This run uses the ASAP7 PDK with modified .lib files. The gates' delay, capacitance and power values were changed, so the results differ from those of the original ASAP7. The other PDK files (.lef, .gds, wire RC) are unchanged.

**src/rtl/mc_pkg.sv**
```systemverilog
// Shared encodings for the multi-cycle MIPS control unit: FSM states,
// opcodes and datapath mux-select values.
package mc_pkg;

  typedef enum logic [3:0] {
    FETCH  = 4'd0,
    DECODE = 4'd1,
    ADDR   = 4'd2,
    MEM    = 4'd3,
    EXEC_R = 4'd4,
    EXEC_I = 4'd5,
    WB_ALU = 4'd6,
    WB_MEM = 4'd7,
    BRANCH = 4'd8,
    JUMP   = 4'd9,
    TRAP   = 4'd10,
    ERR    = 4'd11
  } state_t;

  localparam logic [5:0] OP_RTYPE = 6'h00;
  localparam logic [5:0] OP_J     = 6'h02;
  localparam logic [5:0] OP_JAL   = 6'h03;
  localparam logic [5:0] OP_BEQ   = 6'h04;
  localparam logic [5:0] OP_BNE   = 6'h05;
  localparam logic [5:0] OP_ADDI  = 6'h08;
  localparam logic [5:0] OP_LW    = 6'h23;
  localparam logic [5:0] OP_SW    = 6'h2B;

  localparam logic [1:0] PC_ALU    = 2'd0;
  localparam logic [1:0] PC_BRANCH = 2'd1;
  localparam logic [1:0] PC_JUMP   = 2'd2;
  localparam logic [1:0] PC_TRAP   = 2'd3;

  localparam logic [1:0] RD_RT = 2'd0;
  localparam logic [1:0] RD_RD = 2'd1;
  localparam logic [1:0] RD_RA = 2'd2;

  localparam logic [1:0] WBS_ALU = 2'd0;
  localparam logic [1:0] WBS_MEM = 2'd1;
  localparam logic [1:0] WBS_PC  = 2'd2;

  localparam logic [1:0] ALUB_RDATA2  = 2'd0;
  localparam logic [1:0] ALUB_FOUR    = 2'd1;
  localparam logic [1:0] ALUB_IMM     = 2'd2;
  localparam logic [1:0] ALUB_IMM_SH2 = 2'd3;

  localparam logic [1:0] ALUOP_ADD   = 2'd0;
  localparam logic [1:0] ALUOP_SUB   = 2'd1;
  localparam logic [1:0] ALUOP_FUNCT = 2'd2;

endpackage

```
**src/rtl/mc_wait_timer.sv**
```systemverilog
// Memory-wait counter: counts stalled cycles and flags when MAX_WAIT is reached.
module mc_wait_timer #(
  parameter int unsigned MAX_WAIT = 15,
  parameter int unsigned WAIT_W   = 4
) (
  input  logic clk,
  input  logic rst_n,
  input  logic clear,
  input  logic count,
  output logic expired
);

  logic [WAIT_W-1:0] wait_cnt;

  always_ff @(posedge clk or negedge rst_n) begin
    if (!rst_n)
      wait_cnt <= '0;
    else if (clear)
      wait_cnt <= '0;
    else if (count && !expired)
      wait_cnt <= wait_cnt + 1'b1;
  end

  assign expired = (wait_cnt == WAIT_W'(MAX_WAIT));

endmodule

```
**src/rtl/multi_cycle_ctrl.sv**
```systemverilog
// Multi-cycle MIPS control FSM sharing one memory port with bounded wait.
// Define MC_TRAP_EN to trap illegal opcodes; otherwise they retire as NOPs.
module multi_cycle_ctrl
  import mc_pkg::*;
#(
  parameter int unsigned CNT_W    = 32,
  parameter int unsigned MAX_WAIT = 15,
  parameter int unsigned WAIT_W   = 4
) (
  input  logic             CLK,
  input  logic             RST,
  input  logic [5:0]       opcode,
  input  logic [5:0]       funct,
  input  logic             zero,
  input  logic             mem_ready,
  output logic             mem_req,
  output logic             mem_we,
  output logic             iord,
  output logic             ir_we,
  output logic             pc_we,
  output logic [1:0]       pc_src,
  output logic             reg_we,
  output logic [1:0]       reg_dst,
  output logic [1:0]       wb_src,
  output logic             alu_src_a,
  output logic [1:0]       alu_src_b,
  output logic [1:0]       alu_op,
  output logic             instr_done,
  output logic [CNT_W-1:0] retired,
  output logic             err,
  output logic             trap,
  output logic [3:0]       state
);

  state_t state_q, state_d;
  logic   wait_count, expired;

  // funct is decoded by the ALU control, not here
  logic unused_funct;
  assign unused_funct = ^funct;

  mc_wait_timer #(.MAX_WAIT(MAX_WAIT), .WAIT_W(WAIT_W)) u_wait_timer (
    .clk    (CLK),
    .rst_n  (RST),
    .clear  (!wait_count),
    .count  (wait_count),
    .expired(expired)
  );

  always_comb begin
    state_d    = state_q;
    wait_count = 1'b0;
    mem_req    = 1'b0;
    mem_we     = 1'b0;
    iord       = 1'b0;
    ir_we      = 1'b0;
    pc_we      = 1'b0;
    pc_src     = PC_ALU;
    reg_we     = 1'b0;
    reg_dst    = RD_RT;
    wb_src     = WBS_ALU;
    alu_src_a  = 1'b0;
    alu_src_b  = ALUB_RDATA2;
    alu_op     = ALUOP_ADD;
    instr_done = 1'b0;
    trap       = 1'b0;
    case (state_q)
      FETCH: begin
        mem_req   = 1'b1;
        alu_src_b = ALUB_FOUR;
        if (mem_ready) begin
          ir_we   = 1'b1;
          pc_we   = 1'b1;
          state_d = DECODE;
        end else begin
          wait_count = 1'b1;
          if (expired) state_d = ERR;
        end
      end
      DECODE: begin
        alu_src_b = ALUB_IMM_SH2;
        case (opcode)
          OP_LW, OP_SW:   state_d = ADDR;
          OP_RTYPE:       state_d = EXEC_R;
          OP_ADDI:        state_d = EXEC_I;
          OP_BEQ, OP_BNE: state_d = BRANCH;
          OP_J, OP_JAL:   state_d = JUMP;
          default: begin
`ifdef MC_TRAP_EN
            state_d = TRAP;
`else
            instr_done = 1'b1;
            state_d    = FETCH;
`endif
          end
        endcase
      end
      ADDR: begin
        alu_src_a = 1'b1;
        alu_src_b = ALUB_IMM;
        state_d   = MEM;
      end
      MEM: begin
        mem_req = 1'b1;
        iord    = 1'b1;
        mem_we  = (opcode == OP_SW);
        if (mem_ready) begin
          if (opcode == OP_LW) begin
            state_d = WB_MEM;
          end else begin
            instr_done = 1'b1;
            state_d    = FETCH;
          end
        end else begin
          wait_count = 1'b1;
          if (expired) state_d = ERR;
        end
      end
      EXEC_R: begin
        alu_src_a = 1'b1;
        alu_op    = ALUOP_FUNCT;
        state_d   = WB_ALU;
      end
      EXEC_I: begin
        alu_src_a = 1'b1;
        alu_src_b = ALUB_IMM;
        state_d   = WB_ALU;
      end
      WB_ALU: begin
        reg_we     = 1'b1;
        reg_dst    = (opcode == OP_RTYPE) ? RD_RD : RD_RT;
        instr_done = 1'b1;
        state_d    = FETCH;
      end
      WB_MEM: begin
        reg_we     = 1'b1;
        wb_src     = WBS_MEM;
        instr_done = 1'b1;
        state_d    = FETCH;
      end
      BRANCH: begin
        alu_src_a  = 1'b1;
        alu_op     = ALUOP_SUB;
        pc_src     = PC_BRANCH;
        pc_we      = zero ^ (opcode == OP_BNE);
        instr_done = 1'b1;
        state_d    = FETCH;
      end
      JUMP: begin
        pc_we  = 1'b1;
        pc_src = PC_JUMP;
        if (opcode == OP_JAL) begin
          reg_we  = 1'b1;
          reg_dst = RD_RA;
          wb_src  = WBS_PC;
        end
        instr_done = 1'b1;
        state_d    = FETCH;
      end
`ifdef MC_TRAP_EN
      TRAP: begin
        trap    = 1'b1;
        pc_we   = 1'b1;
        pc_src  = PC_TRAP;
        state_d = FETCH;
      end
`endif
      ERR:     state_d = ERR;
      default: state_d = FETCH;
    endcase
  end

  always_ff @(posedge CLK or negedge RST) begin
    if (!RST) begin
      state_q <= FETCH;
      retired <= '0;
      err     <= 1'b0;
    end else begin
      state_q <= state_d;
      if (instr_done) retired <= retired + 1'b1;
      if (state_d == ERR) err <= 1'b1;
    end
  end

  assign state = state_q;

endmodule

```
**config.mk**
```make
export PLATFORM = asap7
export DESIGN_NAME = multi_cycle_ctrl
export DESIGN_NICKNAME = d
export VERILOG_FILES = /design/src/rtl/mc_pkg.sv /design/src/rtl/mc_wait_timer.sv /design/src/rtl/multi_cycle_ctrl.sv
export SDC_FILE = /design/constraint.sdc
export NUM_CORES = 1
export LEC_CHECK = 0
export BUFFER_PORTS_ARGS = -buffer_cell BUFx2_ASAP7_75t_R
export CORE_UTILIZATION = 55
export CORNER = TC
export DETAILED_ROUTE_END_ITERATION = 10
export GPL_ROUTABILITY_DRIVEN = 0
export HOLD_SLACK_MARGIN = 10.0
export PLACE_DENSITY = 0.83
export SLEW_MARGIN = 20
export SYNTH_ARGS = -nofsm -noshare
export SYNTH_HDL_FRONTEND = slang
export SYNTH_HIERARCHICAL = 1
export SYNTH_MINIMUM_KEEP_SIZE = 0
export SYNTH_SLANG_ARGS = --single-unit
export TC_NLDM_LIB_FILES = /design/modified/asap7sc7p5t_AO_RVT_TT_nldm_211120.lib /design/modified/asap7sc7p5t_INVBUF_RVT_TT_nldm_220122.lib /design/modified/asap7sc7p5t_OA_RVT_TT_nldm_211120.lib /design/modified/asap7sc7p5t_SIMPLE_RVT_TT_nldm_211120.lib /design/modified/asap7sc7p5t_SEQ_RVT_TT_nldm_220123.lib
```
**constraint.sdc**
```tcl
# times in ps, capacitances in fF
create_clock -name CLK -period 490 [get_ports CLK]
set_clock_uncertainty 20 [all_clocks]
set_input_delay 98 -clock CLK [delete_from_list [all_inputs] [get_ports CLK]]
set_output_delay 98 -clock CLK [all_outputs]
set_load 3 [all_outputs]
```
**asap7_excerpts/config.mk**
```make
# Some lines of asap7/config.mk
# The design's config.mk overrides what is set with ?=.
export DONT_USE_CELLS          = *x1p*_ASAP7* *xp*_ASAP7*
export DONT_USE_CELLS          += SDF* ICG*
export MIN_ROUTING_LAYER       ?= M2
export MIN_CLK_ROUTING_LAYER   ?= M4
export MAX_ROUTING_LAYER       ?= M7
```
**asap7_excerpts/tech.lef**
```lef
# Some lines of asap7/lef/asap7_tech_1x_201209.lef
LAYER M1
  TYPE ROUTING ;
  DIRECTION VERTICAL ;
  PITCH 0.036 ;
  WIDTH 0.018 ;
END M1
LAYER M2
  TYPE ROUTING ;
  DIRECTION HORIZONTAL ;
  WIDTH 0.018 ;
  PITCH 0.045 0.036 ;
END M2
LAYER M3
  TYPE ROUTING ;
  DIRECTION VERTICAL ;
  PITCH 0.036 ;
  WIDTH 0.018 ;
END M3
LAYER M4
  TYPE ROUTING ;
  DIRECTION HORIZONTAL ;
  PITCH 0.048 ;
  WIDTH 0.024 ;
END M4
LAYER M5
  TYPE ROUTING ;
  DIRECTION VERTICAL ;
  PITCH 0.048 ;
  WIDTH 0.024 ;
END M5
LAYER M6
  TYPE ROUTING ;
  DIRECTION HORIZONTAL ;
  PITCH 0.064 ;
  WIDTH 0.032 ;
END M6
LAYER M7
  TYPE ROUTING ;
  DIRECTION VERTICAL ;
  PITCH 0.064 ;
  WIDTH 0.032 ;
  TYPE ROUTING ;
  DIRECTION VERTICAL ;
END M7
# Some lines of asap7/lef/asap7sc7p5t_28_R_1x_220121a.lef
SITE asap7sc7p5t
  CLASS CORE ;
  SIZE 0.054 BY 0.270 ;
END asap7sc7p5t
```
**asap7_excerpts/setRC.tcl**
```tcl
# Some lines of asap7/setRC.tcl
# Resistance in kohm and capacitance in fF, per um of wire. Final timing uses extracted values instead.
set_layer_rc -layer M2 -resistance 4.62311E-02 -capacitance 1.84542E-01
set_layer_rc -layer M3 -resistance 3.63251E-02 -capacitance 1.53955E-01
set_layer_rc -layer M4 -resistance 2.03083E-02 -capacitance 1.89434E-01
set_layer_rc -layer M5 -resistance 1.93005E-02 -capacitance 1.71593E-01
set_layer_rc -layer M6 -resistance 1.18619E-02 -capacitance 1.76146E-01
set_layer_rc -layer M7 -resistance 1.25311E-02 -capacitance 1.47030E-01
set_wire_rc -signal -resistance 3.23151E-02 -capacitance 1.73323E-01
set_wire_rc -clock -resistance 5.13971E-02 -capacitance 1.44549E-01
```
**asap7_excerpts/modified/cells.lib**
```liberty
/* modified .lib: these are not the original PDK's values */
/* An excerpt, not the whole library; the values are the modified ones that the flow read. Cells:
   for some kinds of gate, the type with the most instances after synthesis (run 1). It also covers
   part of the worst setup path after synthesis (run 1). Some of that path's arcs have their delay
   table, with only the index points near the path's slews and loads. Of an arc's conditions, only
   those that set its delay on the path are kept. Further tables are examples, with their first few
   index points only. All files have the units and conditions of the first. Other cells, attributes
   and tables are omitted. */
/* /design/modified/asap7sc7p5t_AO_RVT_TT_nldm_211120.lib (modified) */
library (asap7sc7p5t_AO_RVT_TT_nldm_211120) {
  delay_model : table_lookup;
  capacitive_load_unit (1,ff);
  leakage_power_unit : "1pW";
  time_unit : "1ps";
  voltage_unit : "1V";
  nom_voltage : 0.7;
  lu_table_template (delay_template_7x7_x1) {
    variable_1 : input_net_transition;
    variable_2 : total_output_net_capacitance;
  }
  cell (AO21x1_ASAP7_75t_R) {
    area : 0.08748;
    leakage_power () {
      value : 144.386;
    }
    pin (Y) {
      direction : output;
      function : "(A1 * A2) + (B)";
    }
    pin (A1) {
      direction : input;
      capacitance : 0.783995;
    }
    pin (A2) {
      direction : input;
      capacitance : 0.803728;
    }
    pin (B) {
      direction : input;
      capacitance : 0.804739;
    }
  }
  cell (AOI211x1_ASAP7_75t_R) {
    area : 0.17496;
    pin (Y) {
      direction : output;
      function : "(!A1 * !B * !C) + (!A2 * !B * !C)";
      timing () {
        related_pin : "C";
        timing_sense : negative_unate;
        timing_type : combinational;
        when : "(!A1 * A2 * !B)";
        cell_rise (delay_template_7x7_x1) {
          index_1 ("5, 10, 20");
          index_2 ("1.44, 2.88, 5.76");
          values ( \
            "14.1381, 21.3912, 35.7661", \
            "15.2945, 22.582, 36.9665", \
            "17.8171, 24.9909, 39.4318" \
          );
        }
      }
    }
    pin (A1) {
      direction : input;
      capacitance : 1.15811;
    }
    pin (A2) {
      direction : input;
      capacitance : 1.27613;
    }
    pin (B) {
      direction : input;
      capacitance : 1.24175;
    }
    pin (C) {
      direction : input;
      capacitance : 1.35951;
    }
  }
}
/* /design/modified/asap7sc7p5t_INVBUF_RVT_TT_nldm_220122.lib (modified) */
library (asap7sc7p5t_INVBUF_RVT_TT_nldm_211120) {
  lu_table_template (delay_template_7x7_x1) {
    variable_1 : input_net_transition;
    variable_2 : total_output_net_capacitance;
  }
  cell (BUFx2_ASAP7_75t_R) {
    area : 0.0729;
    leakage_power () {
      value : 203.275;
    }
    pin (Y) {
      direction : output;
      function : "A";
    }
    pin (A) {
      direction : input;
      capacitance : 0.625106;
    }
  }
  cell (BUFx3_ASAP7_75t_R) {
    area : 0.08748;
    pin (Y) {
      direction : output;
      function : "A";
      timing () {
        related_pin : "A";
        timing_sense : positive_unate;
        timing_type : combinational;
        cell_rise (delay_template_7x7_x1) {
          index_1 ("20, 40, 80, 160");
          index_2 ("2.88, 5.76, 11.52");
          values ( \
            "19.8104, 23.4561, 30.2422", \
            "24.42, 28.1267, 34.9984", \
            "30.6745, 34.4155, 41.2925", \
            "38.9959, 42.9469, 49.8394" \
          );
        }
      }
    }
    pin (A) {
      direction : input;
      capacitance : 0.73662;
    }
  }
  cell (INVx1_ASAP7_75t_R) {
    area : 0.04374;
    leakage_power () {
      value : 73.1571;
    }
    pin (Y) {
      direction : output;
      function : "!A";
      timing () {
        related_pin : "A";
        timing_sense : negative_unate;
        timing_type : combinational;
        cell_fall (delay_template_7x7_x1) {
          index_1 ("10, 20, 40");
          index_2 ("2.88, 5.76");
          values ( \
            "10.5341, 17.1459", \
            "13.0652, 19.6649", \
            "17.4541, 24.8848" \
          );
        }
      }
    }
    pin (A) {
      direction : input;
      capacitance : 0.737714;
    }
  }
}
/* /design/modified/asap7sc7p5t_OA_RVT_TT_nldm_211120.lib (modified) */
library (asap7sc7p5t_OA_RVT_TT_nldm_211120) {
  lu_table_template (delay_template_7x7_x1) {
    variable_1 : input_net_transition;
    variable_2 : total_output_net_capacitance;
  }
  cell (OAI21x1_ASAP7_75t_R) {
    area : 0.11664;
    leakage_power () {
      value : 228.339;
    }
    pin (Y) {
      direction : output;
      function : "(!A1 * !A2) + (!B)";
      timing () {
        related_pin : "A1";
        timing_sense : negative_unate;
        timing_type : combinational;
        cell_rise (delay_template_7x7_x1) {
          index_1 ("5, 10");
          index_2 ("0.72, 1.44, 2.88");
          values ( \
            "10.125, 12.9178, 18.4605", \
            "11.6116, 14.4325, 20.0101" \
          );
        }
      }
    }
    pin (A1) {
      direction : input;
      capacitance : 1.20139;
    }
    pin (A2) {
      direction : input;
      capacitance : 1.0287;
    }
    pin (B) {
      direction : input;
      capacitance : 1.35075;
    }
  }
}
/* /design/modified/asap7sc7p5t_SIMPLE_RVT_TT_nldm_211120.lib (modified) */
library (asap7sc7p5t_SIMPLE_RVT_TT_nldm_211120) {
  lu_table_template (delay_template_7x7_x1) {
    variable_1 : input_net_transition;
    variable_2 : total_output_net_capacitance;
  }
  power_lut_template (power_template_7x7_x1) {
    variable_1 : input_transition_time;
    variable_2 : total_output_net_capacitance;
  }
  cell (AND3x1_ASAP7_75t_R) {
    area : 0.08748;
    leakage_power () {
      value : 203.535;
    }
    pin (Y) {
      direction : output;
      function : "(A * B * C)";
      timing () {
        related_pin : "C";
        timing_sense : positive_unate;
        timing_type : combinational;
        cell_fall (delay_template_7x7_x1) {
          index_1 ("10, 20, 40");
          index_2 ("0.72, 1.44");
          values ( \
            "11.7713, 13.6284", \
            "14.1395, 15.9912", \
            "17.9245, 19.8546" \
          );
        }
      }
    }
    pin (A) {
      direction : input;
      capacitance : 0.778477;
    }
    pin (B) {
      direction : input;
      capacitance : 0.72998;
    }
    pin (C) {
      direction : input;
      capacitance : 0.729023;
    }
  }
  cell (NAND2x1_ASAP7_75t_R) {
    area : 0.08748;
    leakage_power () {
      value : 145.977;
    }
    pin (Y) {
      direction : output;
      function : "(!A) + (!B)";
      timing () {
        related_pin : "A";
        timing_sense : negative_unate;
        timing_type : combinational;
        cell_fall (delay_template_7x7_x1) {
          index_1 ("5, 10, 20");
          index_2 ("0.72, 1.44");
          values ( \
            "4.48786, 5.75136", \
            "5.2874, 6.56436", \
            "6.38202, 7.88454" \
          );
        }
      }
    }
    pin (A) {
      direction : input;
      capacitance : 1.0991;
    }
    pin (B) {
      direction : input;
      capacitance : 1.09927;
    }
  }
  cell (NOR2x1_ASAP7_75t_R) {
    area : 0.08748;
    leakage_power () {
      value : 155.919;
    }
    pin (Y) {
      direction : output;
      function : "(!A * !B)";
      timing () {
        related_pin : "A";
        timing_sense : negative_unate;
        timing_type : combinational;
        cell_rise (delay_template_7x7_x1) {
          index_1 ("5, 10");
          index_2 ("0.72, 1.44, 2.88");
          values ( \
            "7.50189, 9.76969, 14.2373", \
            "8.71725, 11.003, 15.4938" \
          );
        }
      }
    }
    pin (A) {
      direction : input;
      capacitance : 1.27173;
    }
    pin (B) {
      direction : input;
      capacitance : 1.29182;
    }
  }
  cell (OR4x1_ASAP7_75t_R) {
    area : 0.10206;
    leakage_power () {
      value : 166.106;
    }
    pin (Y) {
      direction : output;
      function : "(A) + (B) + (C) + (D)";
      internal_power () {
        related_pin : "D";
        rise_power (power_template_7x7_x1) {
          index_1 ("5, 10");
          index_2 ("0.72, 1.44, 2.88");
          values ( \
            "0.0769562, 0.0801224, 0.08288", \
            "0.0744963, 0.0775114, 0.0804056" \
          );
        }
      }
    }
    pin (A) {
      direction : input;
      capacitance : 0.667716;
    }
    pin (B) {
      direction : input;
      capacitance : 0.618078;
    }
    pin (C) {
      direction : input;
      capacitance : 0.61351;
    }
    pin (D) {
      direction : input;
      capacitance : 0.6353;
    }
  }
  cell (OR5x1_ASAP7_75t_R) {
    area : 0.11664;
    pin (Y) {
      direction : output;
      function : "(A) + (B) + (C) + (D) + (E)";
      timing () {
        related_pin : "E";
        timing_sense : positive_unate;
        timing_type : combinational;
        cell_fall (delay_template_7x7_x1) {
          index_1 ("5, 10, 20");
          index_2 ("1.44, 2.88");
          values ( \
            "29.9915, 34.3379", \
            "30.6306, 35.0021", \
            "31.7645, 36.1325" \
          );
        }
      }
    }
    pin (A) {
      direction : input;
      capacitance : 0.57866;
    }
    pin (B) {
      direction : input;
      capacitance : 0.526027;
    }
    pin (C) {
      direction : input;
      capacitance : 0.524167;
    }
    pin (D) {
      direction : input;
      capacitance : 0.524872;
    }
    pin (E) {
      direction : input;
      capacitance : 0.566657;
    }
  }
  cell (TIEHIx1_ASAP7_75t_R) {
    area : 0.04374;
    leakage_power () {
      value : 1.35909;
    }
    pin (H) {
      direction : output;
      function : "1";
    }
  }
  cell (XNOR2x1_ASAP7_75t_R) {
    area : 0.17496;
    leakage_power () {
      value : 327.611;
    }
    pin (Y) {
      direction : output;
      function : "(A * B) + (!A * !B)";
      timing () {
        related_pin : "A";
        timing_sense : positive_unate;
        timing_type : combinational;
        when : "B";
        cell_rise (delay_template_7x7_x1) {
          index_1 ("5, 10");
          index_2 ("0.72, 1.44");
          values ( \
            "16.5825, 18.4518", \
            "17.8174, 19.6046" \
          );
        }
      }
      internal_power () {
        related_pin : "B";
        when : "!A";
        rise_power (power_template_7x7_x1) {
          index_1 ("5, 10, 20");
          index_2 ("0.72, 1.44");
          values ( \
            "0.399238, 0.40159", \
            "0.395926, 0.397932", \
            "0.392278, 0.393933" \
          );
        }
      }
    }
    pin (A) {
      direction : input;
      capacitance : 2.14258;
    }
    pin (B) {
      direction : input;
      capacitance : 2.13805;
    }
  }
}
/* /design/modified/asap7sc7p5t_SEQ_RVT_TT_nldm_220123.lib (modified) */
library (asap7sc7p5t_SEQ_RVT_TT_nldm_220123) {
  lu_table_template (delay_template_7x7) {
    variable_1 : input_net_transition;
    variable_2 : total_output_net_capacitance;
  }
  power_lut_template (passive_power_template_7x1) {
    variable_1 : input_transition_time;
  }
  cell (DFFASRHQNx1_ASAP7_75t_R) {
    area : 0.37908;
    leakage_power () {
      value : 605.966;
    }
    pin (QN) {
      direction : output;
      function : "IQN";
      timing () {
        related_pin : "CLK";
        timing_sense : non_unate;
        timing_type : rising_edge;
        cell_rise (delay_template_7x7) {
          index_1 ("5, 10");
          index_2 ("0.72, 1.44, 2.88");
          values ( \
            "27.6944, 30.4952, 35.1009", \
            "28.6258, 31.4256, 36.0344" \
          );
        }
      }
    }
    pin (CLK) {
      direction : input;
      capacitance : 0.50456;
      internal_power () {
        when : "(!D * !RESETN * !SETN * !QN)";
        rise_power (passive_power_template_7x1) {
          index_1 ("5, 10, 20");
          values ( \
            "0.309736, 0.306365, 0.300704" \
          );
        }
      }
    }
    pin (D) {
      direction : input;
      capacitance : 0.61223;
    }
    pin (RESETN) {
      direction : input;
      capacitance : 0.806371;
    }
    pin (SETN) {
      direction : input;
      capacitance : 1.1766;
    }
    ff (IQN,IQNN) {
      clear : "!SETN";
      clocked_on : "CLK";
      next_state : "!D";
      preset : "!RESETN";
    }
  }
}
```
# results with the modified .lib
; ---- Use of the excerpt's cells after synthesis (run 1)
[synth_cell_usage]
columns = lib_cell, n, total_area_um2
row1 = INVx1, 50, 2.187
row2 = DFFASRHQNx1, 41, 15.542
row3 = OR4x1, 24, 2.449
row4 = XNOR2x1, 22, 3.849
row5 = AND3x1, 12, 1.050
row6 = OR5x1, 10, 1.166
row7 = AO21x1, 7, 0.612
row8 = NAND2x1, 7, 0.612
row9 = OAI21x1, 5, 0.583
row10 = BUFx2, 5, 0.364
row11 = NOR2x1, 4, 0.350
row12 = AOI211x1, 3, 0.525
row13 = BUFx3, 3, 0.262
row14 = TIEHIx1, 2, 0.087
row15 = types not in the excerpt (22), 70, 7.450
row16 = all cells, 265, 37.092

; ---- Cell delays on the worst setup path before layout (run 1)
; OpenSTA, ideal clock, no wires.
[synth_launch]
path_type = input to output
port_arrival_ps = 98.0
[synth_arcs]
columns = lib_cell, arc, edge_in_out, input_transition_ps, load_fF, arc_delay_ps, out_arrival_ps
row1 = NAND2x1, A -> Y, rise -> fall, 0.0, 1.20, 4.5, 102.5
row2 = OR5x1, E -> Y, fall -> fall, 6.2, 2.55, 33.5, 136.0
row3 = AND3x1, C -> Y, fall -> fall, 17.6, 1.36, 15.2, 151.2
row4 = AOI211x1, C -> Y, fall -> rise, 8.6, 4.22, 29.0, 180.2
row5 = BUFx3, A -> Y, rise -> rise, 53.6, 10.47, 35.9, 216.1
row6 = INVx1, A -> Y, rise -> fall, 30.7, 3.00, 15.7, 231.8
[synth_capture]
t_arrival_ps = 231.8
required_time_ps = 372.0
setup_slack_ps = 140.2

# results with the modified .lib
==> flow_summary_export.csv, run 1 <==
group,metric,value,unit
outcome,status,"finished, final reports clean",
clock_network,cts_tree,"done",
synthesis,synth_compound_gate_area_share,7.70,%
synthesis,synth_top_area_cell,"DFFASRHQNx1",
synthesis,synth_simple_gate_area_share,25.6,%
layout,fill_cells,375,
placement,place_area,44.0,µm²
grt,grt_pass1_vias,2555,
worst_hold_path,hp-start,"u_wait_timer/wait_cnt[3]",
setup_path,path_cells,"BUFx2 -> NOR3x1 -> AND4x1 -> XOR2x2 -> AND2x2 -> OR3x1 -> BUFx2",
synthesis,avgSynthCellArea,0.140,µm²
clock_network,path_clk_slew,35,ps
setup_path,cp_common_cell,"BUFx2",
synthesis,syn_inst,265,
floorplanning,core_area,66.0,µm²
synthesis,synth_top_cells_by_area,"DFFASRHQNx1, XNOR2x1, OR4x1, INVx1, OR3x1",
synthesis,yosysMostFrequentCell,"INVx1",
floorplanning,die_w,10.2,µm
grt,grt_start_max_net_pins,42,
setup_path,r2r_slack,199,ps
setup_path,r2r_start,"state[0]",
synthesis,synth-seq-cells,41,
grt,track_usage,8.27,%
detailed_routing,num_vias,2735,
detailed_routing,ant_nets,0,
detailed_routing,wl_per_cell,1.59,µm
power,p_total,0.339,mW
setup_path,crit_required,372,ps
clock_network,cts_root_buf,"BUFx2",
power,p_leak,57.1,nW
power,powerDensity,7580,nW/µm²
worst_hold_path,min_path_type,"register to register",
grt,grt_pass1_wl,1.12,mm
setup_path,path_class,"input pin to primary output",
timing,worstMarginPinSlew,184,ps
layout,layout-drive-gt1-share,29.9,%
detailed_routing,drc_errors,0,
timing,final_hold_viol_count,0,
setup_path,r2r_end,"retired[22]",
detailed_routing,wl,675,µm
placement,dp_slack,131,ps
floorplanning,initial_core_util,56.2,%
synthesis,synth_comb_area_leader,"simple AND/OR/NAND/NOR gates",
setup_path,cp_max_fo,5,
setup_path,cpPeakStageDelay,27,ps
timing,setup_viol,0,
power,ir_worst_vdd,3020,µV
timing,fin_ws,130,ps
setup_path,cp_top_family,"simple AND/OR/NAND/NOR gates",
clock_network,htree_levels,2,
synthesis,synth_warnings,33,
timing,finalCriticalPeriod,360,ps
timing,finalMaxSlewViolations,0,
floorplanning,die-area,104,µm²
layout,num_antenna_cells,0,
worst_hold_path,hold_end,"u_wait_timer/wait_cnt[3]",
synthesis,async_flop_share,100,%
clock_network,cts_max_path_buffers,2,
detailed_routing,via_per_inst,6.45,
synthesis,ys_types,36,
clock_network,ctsResizeCount,0,
job,maxCapViolCount,0,
detailed_routing,drt-initial-drc-count,59,
clock_network,clkSinkCount,41,
grt,grt_overflow,0,
layout,area_growth,20.5,%
setup_path,worst_setup_path_start_kind,"input pin",
timing,max_freq,2780,MHz
setup_path,worstRegToRegCells,7,
synthesis,seq_area_frac_synth,41.9,%
clock_network,insertion_delay,49,ps
setup_path,cp-end-kind,"primary output",
setup_path,slowest_stage,"AND4x1",
layout,design_area,44.7,µm²
setup_path,cp.arrival,242,ps
clock_network,cts_setup_buffers,0,
floorplanning,ioPinCount,72,
timing,rsz0062_at_grt,"false",
synthesis,synthFlopType,"DFFASRHQNx1",
timing,holdWs,20.0,ps
placement,hpwl,510,µm
worst_hold_path,min_path_cells,1,
timing,finalCritPeriodShare,73.5,%
clock_network,hold_buffers,0,
layout,nNetsFinal,379,
floorplanning,die_y,10.2,µm
synthesis,syn_area,37.1,µm²
setup_path,critPathBufInv,2,
synthesis,yosys-top-cells-count,"INVx1, DFFASRHQNx1, OR4x1, XNOR2x1, OR3x1",
placement,io_buffers,64,
clock_network,numCtsBuffers,5,
synthesis,synthXorXnorAreaFrac,14.3,%
setup_path,cp.depth,7,
detailed_routing,drt_pass1_iterations,3,
timing,slew_headroom,42.6,%
synthesis,synthAdderAreaFrac,0,%
floorplanning,rows,30,
synthesis,yosysTopAreaCellShare,41.9,%
timing,final.setup.tns,0,ps
## power breakdown
part,internal [mW],total [mW],switching (mW)
Combinational,0.0690,0.160,0.0905
Clock,0.0256,0.0605,0.0349
Sequential,0.0965,0.119,0.0224
## worst reg2reg max path, stage by stage, from the launching register on
cell and delay [ps]:
DFFASRHQNx1 56, INVx4 16, AND4x1 36, AND2x2 18, AOI211x1 22, BUFx3 47
OR5x1 44, XNOR2x2 25
## how the worst max path moves through the flow
stage               slack [ps]          to      start
global route               127       pc_we  opcode[3]
detailed placement         131       pc_we  opcode[5]
CTS                        131       pc_we  opcode[3]
floorplan                  140  instr_done  opcode[5]
global placement           131       pc_we  opcode[3]
finish                     130       pc_we  opcode[5]
## logic make-up after synthesis
group                     count (synthesis)
and+or+nand+nor                          98
buffers and inverters                    67
AOI/OAI and AO/OA                        25
xor gates and xnor gates                 31
other                                     3
DFF                                      41
## cell usage in the layout (no fill, tap or decap), types with 2 or more instances in the layout
master,Yosys,layout
OAI21x1,5,5
XNOR2x1,22,22
INVx3,1,2
AND4x1,5,5
BUFx2,5,70
AO32x1,2,2
AO21x1,7,7
NOR2x1,4,4
OR2x2,4,4
AND3x1,12,12
INVx1,50,50
AOI211x1,3,3
DFFASRHQNx1,41,41
XOR2x2,2,2
TIEHIx1,2,41
OA21x2,4,4
INVx2,2,2
AND2x2,9,9
XNOR2x2,7,7
OR3x1,18,18
OR5x1,10,10
OA211x2,2,2
NAND2x1,7,7
OR4x1,24,24
## sequential cells by signal (all words and copies together), names as in the netlist
| register | count |
|---|---|
| state | 4 |
| err | 1 |
| u_wait_timer/wait_cnt | 4 |
| retired | 32 |
## metal layers
metal	vias to the layer above	wire [µm]	global-route usage, %
M6	0	0	0
M1	1006	-	-
M3	187	334	16.5
M2	1489	228	18.2
M5	0	44	3.29
M4	53	67	2.68
M7	-	0	0
## cell type report
type | instances | area, µm² | area share, %
multi-input cells | 154 | 17.7 | 39.5
flip-flops and latches | 41 | 15.5 | 34.8
repair buffers | 65 | 4.75 | 10.6
inverters | 54 | 2.46 | 5.51
tie cells | 42 | 1.84 | 4.11
well taps | 60 | 1.75 | 3.92
clock buffers | 7 | 0.612 | 1.37
clock inverters | 1 | 0.0729 | 0.163
## metrics by stage
| step | instances | util [%] |
|---|---|---|
| 2_1_floorplan | 304 | - |
| 3_3_place_gp | 416 | 66.6 |
| 3_5_place_dp | 416 | 66.6 |
| 4_1_cts | 424 | 67.7 |
| 5_1_grt | 424 | 67.7 |
| 6_report | 424 | 67.7 |
No activity file was read; power rests on OpenSTA's default activity.
==> inputs of run 2 (changes only) <==
- CORE_UTILIZATION: 55 -> 49
- PLACE_DENSITY: 0.83 -> 0.78
- clock period: 490 -> 330 ps (I/O delays scaled with it)
# results with the modified .lib
==> run 2 against run 1 <==
  * Core utilization shrank 5.2 points
  * Combinational power grew 61%
  * Worst hold slack better by 0.55 ps
  * Final area rose by 1.1%
  * Sequential share of layout area fell by 0.37 points
  * Non-clock buffer count rose by 5
  * Count of clock-buffer cells in the layout is the same
  * Largest cell class unchanged
  * Setup slack got worse by 120 ps
  * Die area increased by 9.8%
==> flow_summary_export.csv, run 2 (same netlist as run 1, synthesis figures left out) <==
group,metric,value,unit
floorplanning,die_w,10.7,µm
placement,io_buffers,64,
setup_path,r2r_start,"state[1]",
clock_network,clkSinkCount,41,
setup_path,crit_required,244,ps
detailed_routing,ant_nets,0,
layout,area_growth,21.8,%
timing,max_freq,3170,MHz
setup_path,cp.arrival,229,ps
grt,grt_overflow,0,
detailed_routing,wl,675,µm
timing,rsz0062_at_grt,"false",
setup_path,cp-startpoint,"state[1]",
layout,layout_common_cells,"BUFx2, INVx1, DFFASRHQNx1, TIEHIx1, OR4x1",
placement,hpwl,522,µm
detailed_routing,drt_pass1_iterations,3,
grt,track_usage,7.65,%
timing,final_hold_viol_count,0,
clock_network,cts_tree,"done",
grt,grt_start_max_net_pins,42,
grt,grt_pass1_wl,1.15,mm
clock_network,ctsResizeCount,0,
clock_network,insertion_delay,48,ps
clock_network,path_clk_slew,33,ps
timing,finalCriticalPeriod,315,ps
floorplanning,core_area,72.3,µm²
timing,fin_ws,14.8,ps
detailed_routing,num_vias,2662,
job,maxCapViolCount,0,
floorplanning,rows,31,
power,powerDensity,11400,nW/µm²
timing,worstMarginPinSlew,174,ps
clock_network,hold_buffers,0,
layout,nNetsFinal,384,
timing,setup_viol,0,
layout,layout-drive-gt1-share,30.7,%
placement,dp_slack,33.8,ps
clock_network,cts_root_buf,"BUFx2",
layout,largest_reg_flops,32,
layout,fill_cells,397,
setup_path,r2r_end,"retired[4]",
floorplanning,die-area,114,µm²
timing,slew_headroom,45.6,%
clock_network,htree_levels,2,
timing,finalCritPeriodShare,95.5,%
power,p_leak,58.1,nW
detailed_routing,wl_per_cell,1.57,µm
setup_path,r2r_slack,55,ps
clock_network,numCtsBuffers,5,
layout,layout_commonest_cell,"BUFx2",
outcome,status,"finished, final reports clean",
power,ir_worst_vdd,3160,µV
detailed_routing,drc_errors,0,
setup_path,worstRegToRegCells,7,
setup_path,cp-end-kind,"primary output",
grt,grt_pass1_vias,2553,
layout,num_antenna_cells,0,
clock_network,cts_max_path_buffers,2,
worst_hold_path,min_path_type,"register to register",
floorplanning,die_y,10.7,µm
setup_path,cp_max_fo,7,
timing,final.setup.tns,0,ps
floorplanning,initial_core_util,51.3,%
setup_path,path_class,"register to primary output",
setup_path,worst_setup_path_start_kind,"register",
timing,finalMaxSlewViolations,0,
floorplanning,ioPinCount,72,
setup_path,endpoint,"instr_done",
detailed_routing,drt-initial-drc-count,104,
layout,regMostFlops,"retired",
detailed_routing,via_per_inst,6.19,
-- run 2: cell types whose count changed in the layout (fill, tap and decap cells not counted), sizes merged --
cell	previous run	this run
BUF	72	77
INV	55	54
-- run 2: final cells by class --
class / instances / area, µm² / share of cell area (%)
tie: 42 / 1.84 / 4.07
tap: 62 / 1.81 / 4.00
inverter: 54 / 2.46 / 5.46
multi-input combinational: 154 / 17.7 / 39.1
timing repair buffer: 70 / 5.25 / 11.6
clock buffer: 7 / 0.612 / 1.36
sequential: 41 / 15.5 / 34.4
-- run 2: layer usage --
metal	track usage, %	vias up	routed length [µm]
M1	-	1017	-
M2	16.7	1440	239
M7	0	-	0
M6	0	0	0
M3	15.4	156	342
M5	2.51	0	34
M4	2.81	49	58
-- run 2: repair_timing --
item | 4_1_cts | 5_1_grt
endpoints found under the hold margin | 0 | 0
setup endpoints to repair | 0 | 1
setup buffers | 0 | 4
-- run 2: through the flow --
stage | cells | instance area (µm²) | hold WS [ps] | power [mW] | util [%]
6_report | 430 | 45.2 | 20.6 | 0.515 | 62.5
5_1_grt | 430 | 45.2 | 21.9 | 0.533 | 62.5
4_1_cts | 426 | 44.8 | 20.4 | 0.505 | 62.0
3_5_place_dp | 419 | 44.2 | 21.1 | 0.424 | 61.1
3_3_place_gp | 419 | 44.2 | 20.9 | 0.422 | 61.1
2_1_floorplan | 304 | 38.8 | 19.3 | 0.378 | -
-- run 2: how the worst min path moves through the flow --
stage / cells after the start / end / start
6_report: 1 / u_wait_timer/wait_cnt[3] / u_wait_timer/wait_cnt[3]
5_1_grt: 1 / u_wait_timer/wait_cnt[3] / u_wait_timer/wait_cnt[3]
4_1_cts: 2 / retired[31] / retired[31]
3_5_place_dp: 2 / retired[31] / retired[31]
3_3_place_gp: 2 / retired[31] / retired[31]
2_1_floorplan: 1 / u_wait_timer/wait_cnt[3] / u_wait_timer/wait_cnt[3]
-- run 2: critical path, stage by stage, from the launching register on --
cell	delay, ps
DFFASRHQNx1	51
INVx3	15
AND4x1	37
AND3x1	24
AOI211x1	19
INVx1	13
BUFx2	21
-- run 2: where the power goes --
| group | leakage, nW | internal, mW | total (mW) | switching [mW] |
|---|---|---|---|---|
| clock | 0.966 | 0.0364 | 0.0845 | 0.0481 |
| sequential | 13.4 | 0.143 | 0.173 | 0.0292 |
| combinational | 43.7 | 0.118 | 0.258 | 0.140 |
==> inputs of run 3 (changes only) <==
--- a/constraint.sdc
+++ b/constraint.sdc
@@ -4,3 +4,3 @@
 set_input_delay 66 -clock CLK [delete_from_list [all_inputs] [get_ports CLK]]
 set_output_delay 66 -clock CLK [all_outputs]
-set_load 3 [all_outputs]
+set_load 1 [all_outputs]
# results with the modified .lib
==> run 3 against run 2 <==
  * Critical endpoint unchanged
  * Maximum frequency is essentially flat
  * Sequential power grew 2%
  * Worst hold slack lost 0.43 ps
  * Final area shrank 0.81%
  * Count of clock-buffer cells in the layout is the same
==> flow_summary_export.csv, run 3 (same netlist as run 1, synthesis figures left out) <==
group,metric,value,unit
floorplanning,die_y,10.7,µm
layout,finish.utilization,62.0,%
clock_network,cts_setup_buffers,0,
clock_network,insertion_delay,48,ps
power,p_total,0.480,mW
detailed_routing,drt_pass1_iterations,4,
clock_network,hold_buffers,0,
timing,rsz0062_at_grt,"false",
detailed_routing,ant_nets,0,
detailed_routing,drt-initial-drc-count,70,
floorplanning,core_area,72.3,µm²
setup_path,path_cells,"INVx4 -> AND4x1 -> AND2x2 -> AOI211x1 -> INVx1 -> BUFx2",
floorplanning,initial_core_util,51.3,%
clock_network,cts_root_buf,"BUFx2",
clock_network,clkSinkCount,41,
grt,grt_overflow,0,
timing,slew_headroom,47.1,%
setup_path,r2r_start,"state[0]",
timing,fin_ws,14.5,ps
power,powerDensity,10700,nW/µm²
floorplanning,ioPinCount,72,
job,maxCapViolCount,0,
layout,nNetsFinal,379,
detailed_routing,num_vias,2695,
timing,final_hold_viol_count,0,
clock_network,numCtsBuffers,5,
floorplanning,die_w,10.7,µm
setup_path,cpPeakStageDelay,57,ps
power,p_leak,57.3,nW
layout,layout_common_cells,"BUFx2, INVx1, DFFASRHQNx1, TIEHIx1, OR4x1",
layout,largest_reg_flops,32,
grt,grt_pass1_wl,1.15,mm
floorplanning,rows,31,
detailed_routing,wl,679,µm
setup_path,path_class,"register to primary output",
placement,hpwl,524,µm
detailed_routing,drc_errors,0,
grt,grt_start_max_net_pins,42,
setup_path,cp_max_fo,9,
clock_network,path_clk_slew,33,ps
layout,multi_input_area,17.7,µm²
layout,layout-drive-gt1-share,29.9,%
layout,layout_commonest_cell,"BUFx2",
worst_hold_path,hp-start,"retired[31]",
setup_path,cp.arrival,230,ps
setup_path,slowest_stage,"DFFASRHQNx1",
power,ir_worst_vdd,3670,µV
clock_network,cts_tree,"done",
layout,regMostFlops,"retired",
setup_path,worstRegToRegCells,7,
timing,setup_viol,0,
layout,area_growth,20.8,%
timing,worstMarginPinSlew,169,ps
detailed_routing,wl_per_cell,1.59,µm
setup_path,crit_required,244,ps
setup_path,r2r_end,"retired[4]",
detailed_routing,via_per_inst,6.33,
placement,io_buffers,64,
setup_path,r2r_slack,44,ps
outcome,status,"finished, final reports clean",
timing,finalMaxSlewViolations,0,
floorplanning,die-area,114,µm²
timing,max_freq,3170,MHz
timing,finalCritPeriodShare,95.6,%
clock_network,cts_max_path_buffers,2,
layout,ff_latch_area,15.5,µm²
timing,final.setup.tns,0,ps
grt,track_usage,7.60,%
clock_network,htree_levels,2,
worst_hold_path,min_path_cells,2,
layout,num_antenna_cells,0,
worst_hold_path,min_path_type,"register to register",
grt,grt_pass1_vias,2617,
clock_network,ctsResizeCount,0,
worst_hold_path,hold_end,"retired[31]",
timing,finalCriticalPeriod,316,ps
setup_path,cp-end-kind,"primary output",
placement,dp_slack,37.6,ps
setup_path,worst_setup_path_start_kind,"register",
layout,fill_cells,408,
run 3: worst max-delay path by stage:
stage / from / end / cells after the start
floorplan: opcode[5] / instr_done / 6
global placement: opcode[3] / pc_we / 7
detailed placement: opcode[3] / pc_we / 7
CTS: state[0] / instr_done / 6
global route: state[0] / instr_done / 6
finish: state[0] / instr_done / 6
run 3: power by group:
group | internal [mW] | total [mW] | switching (mW) | leakage [nW]
combinational | 0.104 | 0.215 | 0.111 | 42.8
clock | 0.0381 | 0.0882 | 0.0502 | 1.08
sequential | 0.143 | 0.177 | 0.0332 | 13.4
run 3: critical path: cells and delay by family (launching register included):
| kind | cells | cell delay (ps) |
|---|---|---|
| DFF | 1 | 57 |
| and+or+nand+nor | 2 | 54 |
| buffers and inverters | 3 | 43 |
| AOI/OAI and AO/OA | 1 | 25 |
run 3: area by class of cell:
cell class	count	share of cell area (%)
tie	42	4.10
clock inverter	1	0.163
multi-input combinational	154	39.4
tap	62	4.04
inverter	54	5.50
clock buffer	7	1.37
sequential	41	34.7
timing repair buffer	65	10.7
run 3: layer usage:
metal  global-route usage, %  wire length (µm)
M4                      2.99                70
M5                      2.59                35
M3                      14.9               333
M6                         0                 0
M7                         0                 0
M2                      16.7               239
run 3: stage by stage:
stage	cells	instance area (µm²)	hold slack, ps
after floorplan	304	38.8	19.3
after global placement	418	44.1	20.9
after detailed placement	418	44.1	21.2
after CTS	426	44.8	20.3
after global routing	426	44.8	22.9
final	426	44.8	20.1
